<file path="config.mk">
export PLATFORM = ihp-sg13g2
export DESIGN_NAME = duty_meter
export DESIGN_NICKNAME = d
export VERILOG_FILES = /design/src/rtl/duty_meter_pkg.sv /design/src/rtl/sig_edge_sync.sv /design/src/rtl/duty_meter.sv
export SDC_FILE = /design/constraint.sdc
export NUM_CORES = 1
export LEC_CHECK = 0
export ABC_CLOCK_PERIOD_IN_PS = 3100
export BUFFER_PORTS_ARGS = -buffer_cell sg13g2_buf_4
export CORE_MARGIN = 24
export CORE_UTILIZATION = 29
export DETAILED_ROUTE_END_ITERATION = 7
export GPL_ROUTABILITY_DRIVEN = 0
export PLACE_DENSITY = 0.51
export REMOVE_ABC_BUFFERS = 1
export SYNTH_ARGS = -nofsm -noshare
export SYNTH_HDL_FRONTEND = slang
export SYNTH_SLANG_ARGS = --single-unit
</file>
<file path="constraint.sdc">
create_clock -name clk -period 3.1 [get_ports clk]
set_clock_uncertainty 0.05 [all_clocks]
set_input_delay 0.62 -clock clk [delete_from_list [all_inputs] [get_ports clk]]
set_output_delay 0.62 -clock clk [all_outputs]
set_load 0.02 [all_outputs]
</file>
<file path="src/rtl/duty_meter_pkg.sv">
// rtl/duty_meter_pkg.sv - shared state encoding, count width and saturating increment for duty_meter
package duty_meter_pkg;

    localparam int CNT_W = 32;

    typedef enum logic [1:0] {
        IDLE = 2'd0,
        ARM  = 2'd1,
        MEAS = 2'd2,
        DONE = 2'd3
    } state_t;

    function automatic logic [CNT_W-1:0] sat_inc(input logic [CNT_W-1:0] v);
        return (&v) ? v : v + CNT_W'(1);
    endfunction

endpackage

</file>
<file path="src/rtl/sig_edge_sync.sv">
// rtl/sig_edge_sync.sv - two-flop synchroniser plus history flop; single-cycle rise strobe
module sig_edge_sync (
    input  logic clk,
    input  logic reset,
    input  logic sig,
    output logic rise
);

    logic s1, s2, s3;

    always_ff @(posedge clk or negedge reset) begin
        if (!reset) begin
            s1 <= 1'b0;
            s2 <= 1'b0;
            s3 <= 1'b0;
        end else begin
            s1 <= sig;
            s2 <= s1;
            s3 <= s2;
        end
    end

    assign rise = s2 & ~s3;

endmodule

</file>
<file path="src/rtl/duty_meter.sv">
// rtl/duty_meter.sv - gated period / high-time / edge-count measurement of an asynchronous signal
module duty_meter
    import duty_meter_pkg::*;
#(
    parameter int unsigned GATE_CYCLES    = 50000000,
    parameter int unsigned TIMEOUT_CYCLES = 100000000
) (
    input  logic             clk,
    input  logic             reset,
    input  logic             sig,
    input  logic [CNT_W-1:0] high_cnt,
    input  logic             start,
    input  logic             ack,
    output logic             busy,
    output logic             valid,
    output logic             timeout,
    output logic [CNT_W-1:0] period_ticks,
    output logic [CNT_W-1:0] high_ticks,
    output logic [CNT_W-1:0] edges
);

    // timer holds (cycles elapsed - 1), so thresholds compare against N-1
    localparam logic [CNT_W-1:0] GATE_LAST    = CNT_W'(GATE_CYCLES - 1);
    localparam logic [CNT_W-1:0] TIMEOUT_LAST = CNT_W'(TIMEOUT_CYCLES - 1);

    state_t           state;
    logic             rise;
    logic             close;
    logic             abort;
    logic [CNT_W-1:0] timer;
    logic [CNT_W-1:0] edge_cnt;
    logic [CNT_W-1:0] h0;

    sig_edge_sync u_sync (
        .clk   (clk),
        .reset (reset),
        .sig   (sig),
        .rise  (rise)
    );

    assign close = (state == MEAS) && rise && (timer >= GATE_LAST);
    assign abort = ((state == ARM && !rise) || (state == MEAS && !close))
                   && (timer >= TIMEOUT_LAST);

    always_ff @(posedge clk or negedge reset) begin
        if (!reset) begin
            state    <= IDLE;
            timer    <= '0;
            edge_cnt <= '0;
            h0       <= '0;
            busy     <= 1'b0;
            valid    <= 1'b0;
        end else begin
            case (state)
                IDLE: begin
                    if (start) begin
                        state <= ARM;
                        timer <= '0;
                        busy  <= 1'b1;
                    end
                end
                ARM: begin
                    if (rise) begin
                        state    <= MEAS;
                        h0       <= high_cnt;
                        timer    <= '0;
                        edge_cnt <= '0;
                    end else if (abort) begin
                        state <= DONE;
                        busy  <= 1'b0;
                        valid <= 1'b1;
                    end else begin
                        timer <= sat_inc(timer);
                    end
                end
                MEAS: begin
                    if (close || abort) begin
                        state <= DONE;
                        busy  <= 1'b0;
                        valid <= 1'b1;
                    end else begin
                        timer <= sat_inc(timer);
                        if (rise) edge_cnt <= sat_inc(edge_cnt);
                    end
                end
                DONE: begin
                    if (ack) begin
                        valid <= 1'b0;
                        if (start) begin
                            state <= ARM;
                            timer <= '0;
                            busy  <= 1'b1;
                        end else begin
                            state <= IDLE;
                        end
                    end
                end
                default: state <= IDLE;
            endcase
        end
    end

    // Results load only on the cycle that enters DONE and are otherwise frozen
    always_ff @(posedge clk or negedge reset) begin
        if (!reset) begin
            period_ticks <= '0;
            high_ticks   <= '0;
            edges        <= '0;
            timeout      <= 1'b0;
        end else if (close) begin
            period_ticks <= sat_inc(timer);
            high_ticks   <= high_cnt - h0;
            edges        <= sat_inc(edge_cnt);
            timeout      <= 1'b0;
        end else if (abort) begin
            period_ticks <= '0;
            high_ticks   <= '0;
            edges        <= '0;
            timeout      <= 1'b1;
        end
    end

endmodule

</file>
==> out/results.md, run 1 <==
| Result | This run | Unit |
|---|---|---|
| Kind of cell adding the most delay to the critical path | simple AND/OR/NAND/NOR gates | - |
| Top Ports | 136 | - |
| Clock tree from TritonCTS | done | - |
| Gates resized, CTS repair | 0 | - |
| Pin count of the biggest net entering global routing | 17 | - |
| Kind of start point of the critical path | register | - |
| Number of levels the H-tree was split into | 5 | - |
| Area of the die | 99200 | um^2 |
| Std cell rows | 69 | - |
| Via count normalized by instance count | 6.22 | - |
| TritonCTS sink count | 200 | - |
| Setup repair after global routing missed its margin | false | - |
| Via count of the first global-routing pass | 10100 | - |
| Post-synth design cell area | 20700 | um^2 |
| Clock root buffer master | sg13g2_buf_8 | - |
| CTS buffer count | 49 | - |
| HP Class | reg2reg | - |
| Later-pin clock latency in the skew report | 390 | ps |
| Origin of the worst min-delay path | u_sync.s1 | - |
| Sequential cell area | 9800 | um^2 |
| Total Power Consumption | 8.62 | mW |
| Vertical extent of the die | 315 | um |
| Cell accounting for the most synthesized area | sg13g2_dfrbpq_1 | - |
| Required time reported for the critical path endpoint | 3300 | ps |
| Cell seen most often among critical-path stages | sg13g2_nor2_1 | - |
| Most common library cell in the layout ignoring fill and taps | sg13g2_dfrbpq_1 | - |
| Worst setup path startpoint | timer[0] | - |
| Area share of the largest cell type after synthesis | 47.4 | % |
| Critical Path End Type | register | - |
| Post-DP HPWL | 35.7 | mm |
| Port Buffers | 135 | - |
| Wire length of the first global-routing pass | 70.3 | mm |
| Outcome | finished with violations | - |
| Main combinational cell family by area after synthesis | simple AND/OR/NAND/NOR gates | - |
| Worst stage delay on the critical path | 260 | ps |
| Number of buffers added for setup after CTS | 0 | - |
| Post-route Metal2 wirelength | 24.4 | mm |
| Highest metal layer with signal wires | Metal5 | - |
| Cell Count Post-Placement | 1495 | - |
| Maximum fanout count along the critical path | 8 | - |
| # Taps | 0 | - |
| Clock slew at reported path FFs | 30 | ps |
| Die X | 315 | um |
| Share of post-route cells with drive strength above 1 | 14.0 | % |
| # diodes | 0 | - |
| Number of vias in the routed layout | 9661 | - |
| Overall overflow remaining after global route | 0 | - |
| Netlist cell types | 37 | - |
| Hold_buf cts | 0 | - |
| Slowest library cell on the worst path | sg13g2_dfrbpq_1 | - |
| Yosys warnings | 1 | - |
| Number of max-fanout violations in the final report | 1 | - |
| Complex-gate fraction of the synthesized area | 17.3 | % |
| Post-route clock period utilization | 91.8 | % |
| Most used DFF post-synth | sg13g2_dfrbpq_1 | - |
| Worst-margin pin slew | 351 | ps |
| Max-Cap Viols | 0 | - |
| Final max-slew violation count | 0 | - |
| Final Hold Violating Endpoints | 0 | - |
| Final wirelength | 45.6 | mm |
| Synth Area per Inst | 15.5 | um^2 |
| WL/cell | 29.4 | um |
| Violated checks | fanout limit | - |
| Number of cells in the finished layout apart from fillers | 1552 | - |
| Number of nets at the end of the flow | 1583 | - |
| Worst-case vdd ir drop | 5.04 | mV |
| Synthesis-to-layout area growth | 16.7 | % |
| Min cycle time layout | 2850 | ps |
| Number of filler instances in the final layout | 4552 | - |
| Post-synthesis register bit count | 200 | - |
| Maximum count of clock buffers along a single path | 3 | - |
| Portion of netlist area occupied by mux cells | 1.23 | % |
| Largest cells by area after synthesis | sg13g2_dfrbpq_1 47%, sg13g2_o21ai_1 8.2%, sg13g2_a21oi_1 4.7%, sg13g2_xnor2_1 4.6%, sg13g2_nand2_1 4.4% | - |
| Final antenna-violating net count | 0 | - |
| WS Path Type | reg2reg | - |
| Final setup fails | 0 | - |
| Leakage Power | 2970 | nW |
| Simple-Gate Fraction of Synth Area | 20.0 | % |
| Start of the worst register-to-register path | timer[0] | - |
| Length of routed Metal4 wiring | 550 | um |
| Data arrival time at the worst-slack endpoint | 3040 | ps |
| Max Freq | 351 | MHz |
| Total length of routed Metal3 wires | 20.7 | mm |
| Number of optimization iterations in the first detailed-route pass | 5 | - |
| Combined area of the multi-input logic cells | 9310 | um^2 |
| Crit path buffers/inverters | 2 | - |
| Max-slew headroom at the worst pin | 86.0 | % |
| Iter 0 DRT Violations | 583 | - |
| Cell chain of the critical path | and4_1, and2_2, nand3_1, buf_1, nor2_1, nand2_1, nor4_1, nand4_1, nor3_1, nand4_1, nor2_1, buf_1, nor2_1, o21ai_1 | - |
| Drc violations | 0 | - |
| Power density relative to cell area | 357 | nW/um^2 |
| Placeable Area | 69600 | um^2 |
| Sequential fraction of the synthesis area | 47.4 | % |
| Leading cell types in the layout, fill and taps excluded | 200 x sg13g2_dfrbpq_1, 187 x sg13g2_o21ai_1, 137 x sg13g2_buf_4 | - |
| XOR/XNOR Fraction of Synth Area | 6.60 | % |
| Number of antenna violations at the first check in global routing | 0 | - |
| Initial standard-cell utilization of the core | 29.7 | % |
| Mapped Cells | 1332 | - |
| Aggregate global-route resource usage | 6.06 | % |
[cell type report]
cell class / instances / share of cell area, %
flip-flops and latches: 200 / 40.6
multi-input cells: 942 / 38.6
repair buffers: 282 / 12.8
clock buffers: 49 / 6.24
inverters: 71 / 1.60
clock inverters: 8 / 0.181
[cell families after synthesis]
group                  count (synthesis)
multiplexers                          14
buffers and inverters                190
AO/OA/AOI/OAI                        362
flip-flops                           200
AND/OR/NAND/NOR                      472
XOR/XNOR                              94
[sequential cells by signal (all words and copies together) (netlist names)]
signal	count
high_ticks	32
u_sync.s3	1
h0	32
period_ticks	32
valid	1
state	2
edges	32
timer	32
busy	1
u_sync.s1	1
timeout	1
edge_cnt	32
u_sync.s2	1
[where the power goes]
group / total [mW] / switching [mW] / internal (mW)
clock network: 2.36 / 0.819 / 1.54
registers: 4.29 / 0.247 / 4.04
logic: 1.97 / 1.11 / 0.852
[through the flow]
| step | hold WS [ps] | setup TNS, ps | instance area (um^2) | util, % | setup slack [ps] |
|---|---|---|---|---|---|
| 3_5_place_dp | 138 | 0 | 22600 | 32.4 | 61.1 |
| 4_1_cts | 141 | 0 | 24100 | 34.6 | 232 |
| 5_1_grt | 141 | 0 | 24100 | 34.7 | 40.4 |
| 3_3_place_gp | 137 | 0 | 22600 | 32.4 | 123 |
| 2_1_floorplan | 134 | -108900 | 19500 | - | -1060 |
| 6_report | 141 | 0 | 24100 | 34.7 | 253 |
[worst paths after layout]
| check | cells after the start | end | slack (ps) |
|---|---|---|---|
| max | 14 | timer[10] | 250 |
| min | 0 | u_sync.s2 | 140 |
| max reg2reg | 14 | timer[10] | 250 |
| min reg2reg | 0 | u_sync.s2 | 140 |
| max in group asynchronous | 5 | h0[21] | 1720 |
| min in group asynchronous | 1 | edge_cnt[15] | 400 |
[routing by layer]
metal / up-vias / track usage, %
Metal1: 5117 / -
Metal2: 4438 / 14.8
Metal3: 104 / 9.96
Metal4: 2 / 0
Metal5: - / 0
[cells in the mapped netlist, types with 14 or more instances]
cell type,instances
sg13g2_nand3_1,87
sg13g2_nor2b_1,36
sg13g2_xnor2_1,65
sg13g2_xor2_1,29
sg13g2_mux2_1,14
sg13g2_a21oi_1,106
sg13g2_and2_1,24
sg13g2_o21ai_1,187
sg13g2_a21o_1,25
sg13g2_inv_1,71
sg13g2_buf_8,15
sg13g2_nand2_1,124
sg13g2_nor3_1,21
sg13g2_buf_1,87
sg13g2_dfrbpq_1,200
sg13g2_nand2b_1,30
sg13g2_a221oi_1,30
sg13g2_nor2_1,82
[worst reg2reg max path: stages, from the launching register on]
cell	delay (ps)
sg13g2_dfrbpq_1	260
sg13g2_and4_1	240
sg13g2_and2_2	170
sg13g2_nand3_1	150
sg13g2_buf_1	170
sg13g2_nor2_1	160
sg13g2_nand2_1	150
sg13g2_nor4_1	240
sg13g2_nand4_1	200
sg13g2_nor3_1	180
sg13g2_nand4_1	190
sg13g2_nor2_1	140
sg13g2_buf_1	220
sg13g2_nor2_1	80
sg13g2_o21ai_1	110
No activity file was read; power rests on OpenSTA's default activity.
==> run 2: changes to the inputs <==
Settings changed: ABC_AREA set to 1, PLACE_DENSITY 0.51 to 0.52.
==> run 2 against run 1 <==
  * The flow still finishes with violations (fanout limit)
  * Sequential cell count stayed put
  * Synthesized area is 9.1% lower
  * Via count is 7.7% lower
  * Cell count is 3.7% higher
  * Synthesized cell count is 1.8% lower
  * Combinational power is 11% lower
  * Hold slack better by 1.9 ps
  * Clock-buffer cell count stayed put
  * First-iteration DRC count is 43% lower
  * Global-route usage is 0.40 points lower
  * Sequential power is 1% higher
  * Critical path type unchanged
  * Largest cell class unchanged
  * Largest power group unchanged
  * Highest routed layer is now Metal4
==> out/results.md, run 2 <==
| Result | This run | Unit | Delta |
|---|---|---|---|
| Worst-case vdd ir drop | 3.74 | mV | was 5.04 mV |
| Post-synthesis register bit count | 200 | - | unchanged |
| Number of optimization iterations in the first detailed-route pass | 4 | - | was 5 |
| Initial standard-cell utilization of the core | 29.6 | % | was 29.7% |
| WL/cell | 24.8 | um | was 29.4 um |
| Netlist cell types | 29 | - | was 37 |
| Vertical extent of the die | 303 | um | was 315 um |
| Max Freq | 332 | MHz | was 351 MHz |
| Library cell with the highest instance count after synthesis | sg13g2_nand2_1 | - | was sg13g2_dfrbpq_1 |
| Clock root buffer master | sg13g2_buf_8 | - | unchanged |
| Number of nets at the end of the flow | 1640 | - | was 1583 |
| Die X | 303 | um | was 315 um |
| Kind of cell adding the most delay to the critical path | simple AND/OR/NAND/NOR gates | - | unchanged |
| Final antenna-violating net count | 0 | - | unchanged |
| Total length of routed Metal3 wires | 17.6 | mm | was 20.7 mm |
| Slowest library cell on the worst path | sg13g2_dfrbpq_2 | - | was sg13g2_dfrbpq_1 |
| Share of post-route cells with drive strength above 1 | 16.2 | % | was 14.0% |
| Pin count of the biggest net entering global routing | 17 | - | unchanged |
| # Taps | 0 | - | unchanged |
| Iter 0 DRT Violations | 334 | - | was 583 |
| Final setup fails | 0 | - | unchanged |
| Final max-slew violation count | 0 | - | unchanged |
| Final Hold Violating Endpoints | 0 | - | unchanged |
| Kind of start point of the critical path | register | - | unchanged |
| Power density relative to cell area | 364 | nW/um^2 | was 357 nW/um^2 |
| Commonest cells in the netlist | 271 x sg13g2_nand2_1, 209 x sg13g2_inv_1, 208 x sg13g2_o21ai_1 | - | was 200 x sg13g2_dfrbpq_1, 187 x sg13g2_o21ai_1, 124 x sg13g2_nand2_1 |
| Sequential fraction of the synthesis area | 52.1 | % | was 47.4% |
| Setup repair after global routing missed its margin | true | - | was false |
| Violated checks | fanout limit | - | unchanged |
| Clock tree from TritonCTS | done | - | unchanged |
| Largest cells by area after synthesis | sg13g2_dfrbpq_1 52%, sg13g2_nand2_1 10%, sg13g2_o21ai_1 10%, sg13g2_inv_1 6.1%, sg13g2_nor2_1 5.2% | - | was sg13g2_dfrbpq_1 47%, sg13g2_o21ai_1 8.2%, sg13g2_a21oi_1 4.7%, sg13g2_xnor2_1 4.6%, sg13g2_nand2_1 4.4% |
| HP Class | reg2reg | - | unchanged |
| Outcome | finished with violations | - | unchanged |
| Max-Cap Viols | 0 | - | unchanged |
| CTS buffer count | 49 | - | unchanged |
| WS Path Type | reg2reg | - | unchanged |
| Switching Fraction | 24.1 | % | was 25.3% |
| Wire length of the first global-routing pass | 61.3 | mm | was 70.3 mm |
| Mapped Cells | 1308 | - | was 1332 |
| Post-synth design cell area | 18800 | um^2 | was 20700 um^2 |
| Total negative slack for setup checks | 0 | ps | unchanged |
| Area share of the largest cell type after synthesis | 52.1 | % | was 47.4% |
| Critical Path End Type | register | - | unchanged |
| Max-slew headroom at the worst pin | 84.9 | % | was 86.0% |
| Std cell rows | 66 | - | was 69 |
| Cell seen most often among critical-path stages | sg13g2_nand2_2 | - | was sg13g2_nor2_1 |
| Area of the die | 91500 | um^2 | was 99200 um^2 |
| Final wirelength | 39.9 | mm | was 45.6 mm |
| Top Ports | 136 | - | unchanged |
| Overall overflow remaining after global route | 0 | - | unchanged |
| Number of max-fanout violations in the final report | 1 | - | unchanged |
| Later-pin clock latency in the skew report | 380 | ps | was 390 ps |
| Most used DFF post-synth | sg13g2_dfrbpq_1 | - | unchanged |
| Via count of the first global-routing pass | 9348 | - | was 10100 |
| Part of the total power dissipated in sequential elements | 51.4 | % | was 49.8% |
| Maximum fanout count along the critical path | 3 | - | was 8 |
| Leading cell types in the layout, fill and taps excluded | 261 x sg13g2_nand2_1, 214 x sg13g2_inv_1, 208 x sg13g2_o21ai_1 | - | was 200 x sg13g2_dfrbpq_1, 187 x sg13g2_o21ai_1, 137 x sg13g2_buf_4 |
| Required time reported for the critical path endpoint | 3310 | ps | was 3300 ps |
| Number of filler instances in the final layout | 4132 | - | was 4552 |
| Cell accounting for the most synthesized area | sg13g2_dfrbpq_1 | - | unchanged |
| Post-route clock period utilization | 97.1 | % | was 91.8% |
| Via count normalized by instance count | 5.54 | - | was 6.22 |
| Number of levels the H-tree was split into | 5 | - | unchanged |
| Cell internal pwr | 6.43 | mW | was 6.44 mW |
| Most common library cell in the layout ignoring fill and taps | sg13g2_nand2_1 | - | was sg13g2_dfrbpq_1 |
| Synthesis-to-layout area growth | 23.9 | % | was 16.7% |
| Yosys warnings | 1 | - | unchanged |
| Drc violations | 0 | - | unchanged |
| Number of vias in the routed layout | 8919 | - | was 9661 |
| Port Buffers | 135 | - | unchanged |
| Data arrival time at the worst-slack endpoint | 3220 | ps | was 3040 ps |
| Worst-margin pin slew | 379 | ps | was 351 ps |
| Post-DP HPWL | 31.2 | mm | was 35.7 mm |
| Maximum count of clock buffers along a single path | 3 | - | unchanged |
| Clock slew at reported path FFs | 30 | ps | about the same |
| Placeable Area | 63500 | um^2 | was 69600 um^2 |
| End-of-flow core utilization | 36.7 | % | was 34.7% |
| Aggregate global-route resource usage | 5.67 | % | was 6.06% |
| Clock power frac | 27.9 | % | was 27.4% |
| Leakage Power | 2630 | nW | was 2970 nW |
| Post-route Metal2 wirelength | 21.8 | mm | was 24.4 mm |
| Worst stage delay on the critical path | 200 | ps | was 260 ps |
| Switching power of the nets | 2.05 | mW | was 2.18 mW |
| Synth Area per Inst | 14.4 | um^2 | was 15.5 um^2 |
| Length of routed Metal4 wiring | 509 | um | was 550 um |
| Min cycle time layout | 3010 | ps | was 2850 ps |
| Crit path buffers/inverters | 5 | - | was 2 |
| Number of antenna violations at the first check in global routing | 0 | - | unchanged |
| # diodes | 0 | - | unchanged |
| TritonCTS sink count | 200 | - | unchanged |
| Share of total power in combinational logic | 20.8 | % | was 22.8% |
## run 2: cell types whose count changed after synthesis, moves of 21 or more
cell	change
sg13g2_a21oi_1	-27
sg13g2_a221oi_1	-30
sg13g2_and2_1	-22
sg13g2_buf_1	-51
sg13g2_inv_1	+138
sg13g2_nand2_1	+147
sg13g2_nand3_1	-70
sg13g2_nor2_1	+52
sg13g2_o21ai_1	+21
sg13g2_xnor2_1	-32
sg13g2_xor2_1	-21
## run 2: cell type report
| cell class | count | area (um^2) | area share (%) |
|---|---|---|---|
| clock inverter | 8 | 43.5 | 0.187 |
| timing repair buffer | 289 | 3280 | 14.1 |
| multi-input combinational | 848 | 7450 | 32.0 |
| inverter | 215 | 1200 | 5.14 |
| sequential | 200 | 9800 | 42.1 |
| clock buffer | 49 | 1500 | 6.46 |
## run 2: worst reg2reg max path: cells and delay by family (launching register included)
family / cells / stage delay, ps
buffers and inverters: 5 / 250
and+or+nand+nor: 23 / 2140
AOI/OAI and AO/OA: 2 / 250
DFF: 1 / 200
## run 2: cell families after synthesis
logic type,count (synthesis),synth area share (%)
simple gates,505,21.2
compound gates,301,14.8
buf+inv,260,8.61
flops,200,52.1
xor+xnor,41,3.17
mux,1,0.0966
## run 2: power groups by stage
stage               combinational [mW]  sequential [mW]  clock, mW
floorplan                        0.962             4.45          0
global placement                  1.77             4.38          0
detailed placement                1.78             4.38          0
CTS                               1.79             4.35       2.42
global route                      1.98             4.39       2.52
finish                            1.76             4.35       2.36
## run 2: metrics by stage
stage               setup WS, ps  area [um^2]  power (mW)  hold WS (ps)  instances
floorplan                  -2730        18400        5.42           134       1263
global placement            49.3        21300        6.15           136       1521
detailed placement          27.7        21300        6.16           136       1522
CTS                         54.8        22800        8.55           144       1579
global route                -188        23300        8.90           147       1609
finish                      91.2        23300        8.48           142       1609
## run 2: final timing paths
check,depth (start not counted),start,end,slack [ps]
max,30,edge_cnt[0],edge_cnt[30],90
min,0,u_sync.s1,u_sync.s2,140
max reg2reg,30,edge_cnt[0],edge_cnt[30],90
min reg2reg,0,u_sync.s1,u_sync.s2,140
max in group asynchronous,5,reset,edges[16],1740
min in group asynchronous,2,reset,timer[29],560
## run 2: what timing repair did
item                                    4_1_cts  5_1_grt
endpoints found under the setup margin        0      111
gates resized for setup                       0       37
setup buffers                                 0       30
hold buffers                                  0        0
## run 2: layer usage
metal	global-route usage (%)	share of wire [%]	vias up
Metal1	-	-	4880
Metal2	13.7	55	3959
Metal3	9.28	44	80
Metal4	0.0918	1.3	0
Metal5	0	0	-
==> run 3: changes to the inputs <==
Settings changed: CELL_PAD_IN_SITES_DETAIL_PLACEMENT set to 0, CELL_PAD_IN_SITES_GLOBAL_PLACEMENT set to 1, PLACE_DENSITY 0.52 to 0.62, SETUP_SLACK_MARGIN set to 0.05.
==> run 3 against run 2 <==
  * The run ends with fanout limit, setup timing unresolved
  * First-iteration DRC count rose by 3.0%
  * Clock power hardly changed
  * Sequential share of layout area about the same
  * Largest power group unchanged
  * Worst setup slack worse by 110 ps
  * Cell count rose by 0.25%
  * Highest routed layer is now Metal5
  * Sequential cell count unchanged
  * Sequential power barely moved
  * Largest cell class unchanged
  * Die area is the same
  * Via count shrank 1.7%
  * Clock-buffer cell count did not move
  * Global-route usage grew 0.074 points
==> out/results.md, run 3 (synthesized netlist as in run 2, its figures left out) <==
| Result | This run | Unit | Delta |
|---|---|---|---|
| Switching power of the nets | 2.05 | mW | about the same |
| Aggregate global-route resource usage | 5.74 | % | was 5.67% |
| Wire length of the first global-routing pass | 62.5 | mm | was 61.3 mm |
| Die X | 303 | um | unchanged |
| Kind of cell adding the most delay to the critical path | simple AND/OR/NAND/NOR gates | - | unchanged |
| Placeable Area | 63500 | um^2 | unchanged |
| Initial standard-cell utilization of the core | 29.6 | % | unchanged |
| Overall overflow remaining after global route | 0 | - | unchanged |
| Later-pin clock latency in the skew report | 380 | ps | about the same |
| Worst-case vdd ir drop | 8.11 | mV | was 3.74 mV |
| Vertical extent of the die | 303 | um | unchanged |
| Violated checks | fanout limit, setup timing | - | was fanout limit |
| Number of optimization iterations in the first detailed-route pass | 4 | - | unchanged |
| Start of the worst register-to-register path | edge_cnt[0] | - | unchanged |
| Hold path depth | 0 | - | unchanged |
| End-of-flow core utilization | 36.7 | % | about the same |
| Via count normalized by instance count | 5.44 | - | was 5.54 |
| Leakage Power | 2620 | nW | was 2630 nW |
| WL/cell | 24.8 | um | about the same |
| Number of levels the H-tree was split into | 5 | - | unchanged |
| Pin count of the biggest net entering global routing | 17 | - | unchanged |
| Outcome | finished with violations | - | unchanged |
| Std cell rows | 66 | - | unchanged |
| Via count of the first global-routing pass | 9480 | - | was 9348 |
| Number of nets at the end of the flow | 1644 | - | was 1640 |
| Final antenna-violating net count | 0 | - | unchanged |
| Iter 0 DRT Violations | 344 | - | was 334 |
| HP Class | reg2reg | - | unchanged |
| Origin of the worst min-delay path | u_sync.s1 | - | unchanged |
| Setup repair after global routing missed its margin | true | - | unchanged |
| Share of total power in combinational logic | 20.8 | % | about the same |
| Most common library cell in the layout ignoring fill and taps | sg13g2_nand2_1 | - | unchanged |
| Number of antenna violations at the first check in global routing | 0 | - | unchanged |
| Area of the die | 91500 | um^2 | unchanged |
| Clock tree from TritonCTS | done | - | unchanged |
| Final WS setup | -23.2 | ps | was 91.2 ps |
| Synthesis-to-layout area growth | 23.9 | % | about the same |
| WS Path Type | reg2reg | - | unchanged |
| CTS buffer count | 49 | - | unchanged |
| Endpoint of the worst hold path | u_sync.s2 | - | unchanged |
| Number of vias in the routed layout | 8769 | - | was 8919 |
| Drc violations | 0 | - | unchanged |
| Data arrival time at the worst-slack endpoint | 3320 | ps | was 3220 ps |
| Hold_buf cts | 0 | - | unchanged |
| Maximum count of clock buffers along a single path | 3 | - | unchanged |
| Leading cell types in the layout, fill and taps excluded | 264 x sg13g2_nand2_1, 214 x sg13g2_inv_1, 208 x sg13g2_o21ai_1 | - | was 261 x sg13g2_nand2_1, 214 x sg13g2_inv_1, 208 x sg13g2_o21ai_1 |
| Slowest library cell on the worst path | sg13g2_dfrbpq_2 | - | unchanged |
| Endpoint of the worst-slack reg-to-reg timing path | edge_cnt[1] | - | was edge_cnt[30] |
| Number of max-fanout violations in the final report | 1 | - | unchanged |
| Cell internal pwr | 6.44 | mW | was 6.43 mW |
| Critical Path End Type | register | - | unchanged |
| # Taps | 0 | - | unchanged |
| Final wirelength | 40.1 | mm | was 39.9 mm |
| Instance area after placement | 21400 | um^2 | was 21300 um^2 |
| Post-route clock period utilization | 101 | % | was 97.1% |
| Worst-margin pin slew | 400 | ps | was 379 ps |
| Part of the total power dissipated in sequential elements | 51.3 | % | was 51.4% |
| Max-Cap Viols | 0 | - | unchanged |
| Port Buffers | 135 | - | unchanged |
| Worst setup slack for register-to-register paths | -20 | ps | was 90 ps |
| Clock slew at reported path FFs | 30 | ps | about the same |
| Post-DP HPWL | 31.4 | mm | was 31.2 mm |
| Kind of start point of the critical path | register | - | unchanged |
| Final setup fails | 4 | - | was 0 |
| Power density relative to cell area | 364 | nW/um^2 | about the same |
| Top Ports | 136 | - | unchanged |
| Final max-slew violation count | 0 | - | unchanged |
| Max-slew headroom at the worst pin | 84.0 | % | was 84.9% |
| # diodes | 0 | - | unchanged |
| Clock power frac | 28.0 | % | was 27.9% |
| Clock root buffer master | sg13g2_buf_8 | - | unchanged |
| Post-Layout Inst Area | 23300 | um^2 | about the same |
| Crit path buffers/inverters | 5 | - | unchanged |
| Share of post-route cells with drive strength above 1 | 16.4 | % | was 16.2% |
| Maximum fanout count along the critical path | 5 | - | was 3 |
| Required time reported for the critical path endpoint | 3290 | ps | was 3310 ps |
| Cell seen most often among critical-path stages | sg13g2_nand2_2 | - | unchanged |
| Worst Reg-to-Reg Cells | 31 | - | was 30 |
| TritonCTS sink count | 200 | - | unchanged |
| Max Freq | 320 | MHz | was 332 MHz |
| Switching Fraction | 24.1 | % | about the same |
| Final Hold Violating Endpoints | 0 | - | unchanged |
| Min cycle time layout | 3120 | ps | was 3010 ps |
| Worst stage delay on the critical path | 190 | ps | was 200 ps |
run 3: cell types whose count changed in the layout (fill, tap and decap cells not counted), sizes merged:
cell	change
buf	+4
run 3: metrics by stage:
stage	power, mW	hold WS [ps]	worst slack (ps)	setup TNS, ps	cells
after detailed placement	6.17	134	36.1	0	1527
after global routing	8.92	146	-286	-15120	1613
after CTS	8.56	139	60.5	0	1584
final	8.49	136	-23.2	-55.3	1613
after floorplan	5.42	134	-2730	-323350	1263
after global placement	6.16	134	29.5	0	1527
run 3: final cells by class:
class                   instances  area [um^2]
repair buffers                293         3260
inverters                     215         1200
clock buffers                  49         1500
multi-input cells             848         7480
fillers                      4176        40200
flip-flops and latches        200         9800
clock inverters                 8         43.5
run 3: power by group through the flow:
stage	Sequential [mW]	Clock, mW	Combinational (mW)
after floorplan	4.45	0	0.962
after global placement	4.38	0	1.78
after detailed placement	4.38	0	1.79
after CTS	4.36	2.42	1.79
after global routing	4.40	2.53	2.00
final	4.35	2.37	1.76
run 3: how the worst max path moves through the flow:
stage           startpoint              to  cells past startpoint
3_5_place_dp   high_cnt[0]  high_ticks[30]                     36
4_1_cts        edge_cnt[0]       edges[21]                     31
5_1_grt        edge_cnt[0]       edges[13]                     31
3_3_place_gp   high_cnt[1]  high_ticks[30]                     36
6_report       edge_cnt[0]     edge_cnt[1]                     31
2_1_floorplan     timer[0]        timer[0]                     22
run 3: metal layers:
| layer | routed length (um) | track usage (%) |
|---|---|---|
| Metal2 | 21900 | 14.0 |
| Metal3 | 17700 | 9.43 |
| Metal4 | 502 | 0 |
| Metal5 | 4 | 0 |
run 3: what timing repair did:
item / CTS / global route
endpoints found under the setup margin: 0 / 133
gates resized for setup: 0 / 32
hold endpoints to repair: 0 / 0
setup buffers: 0 / 29
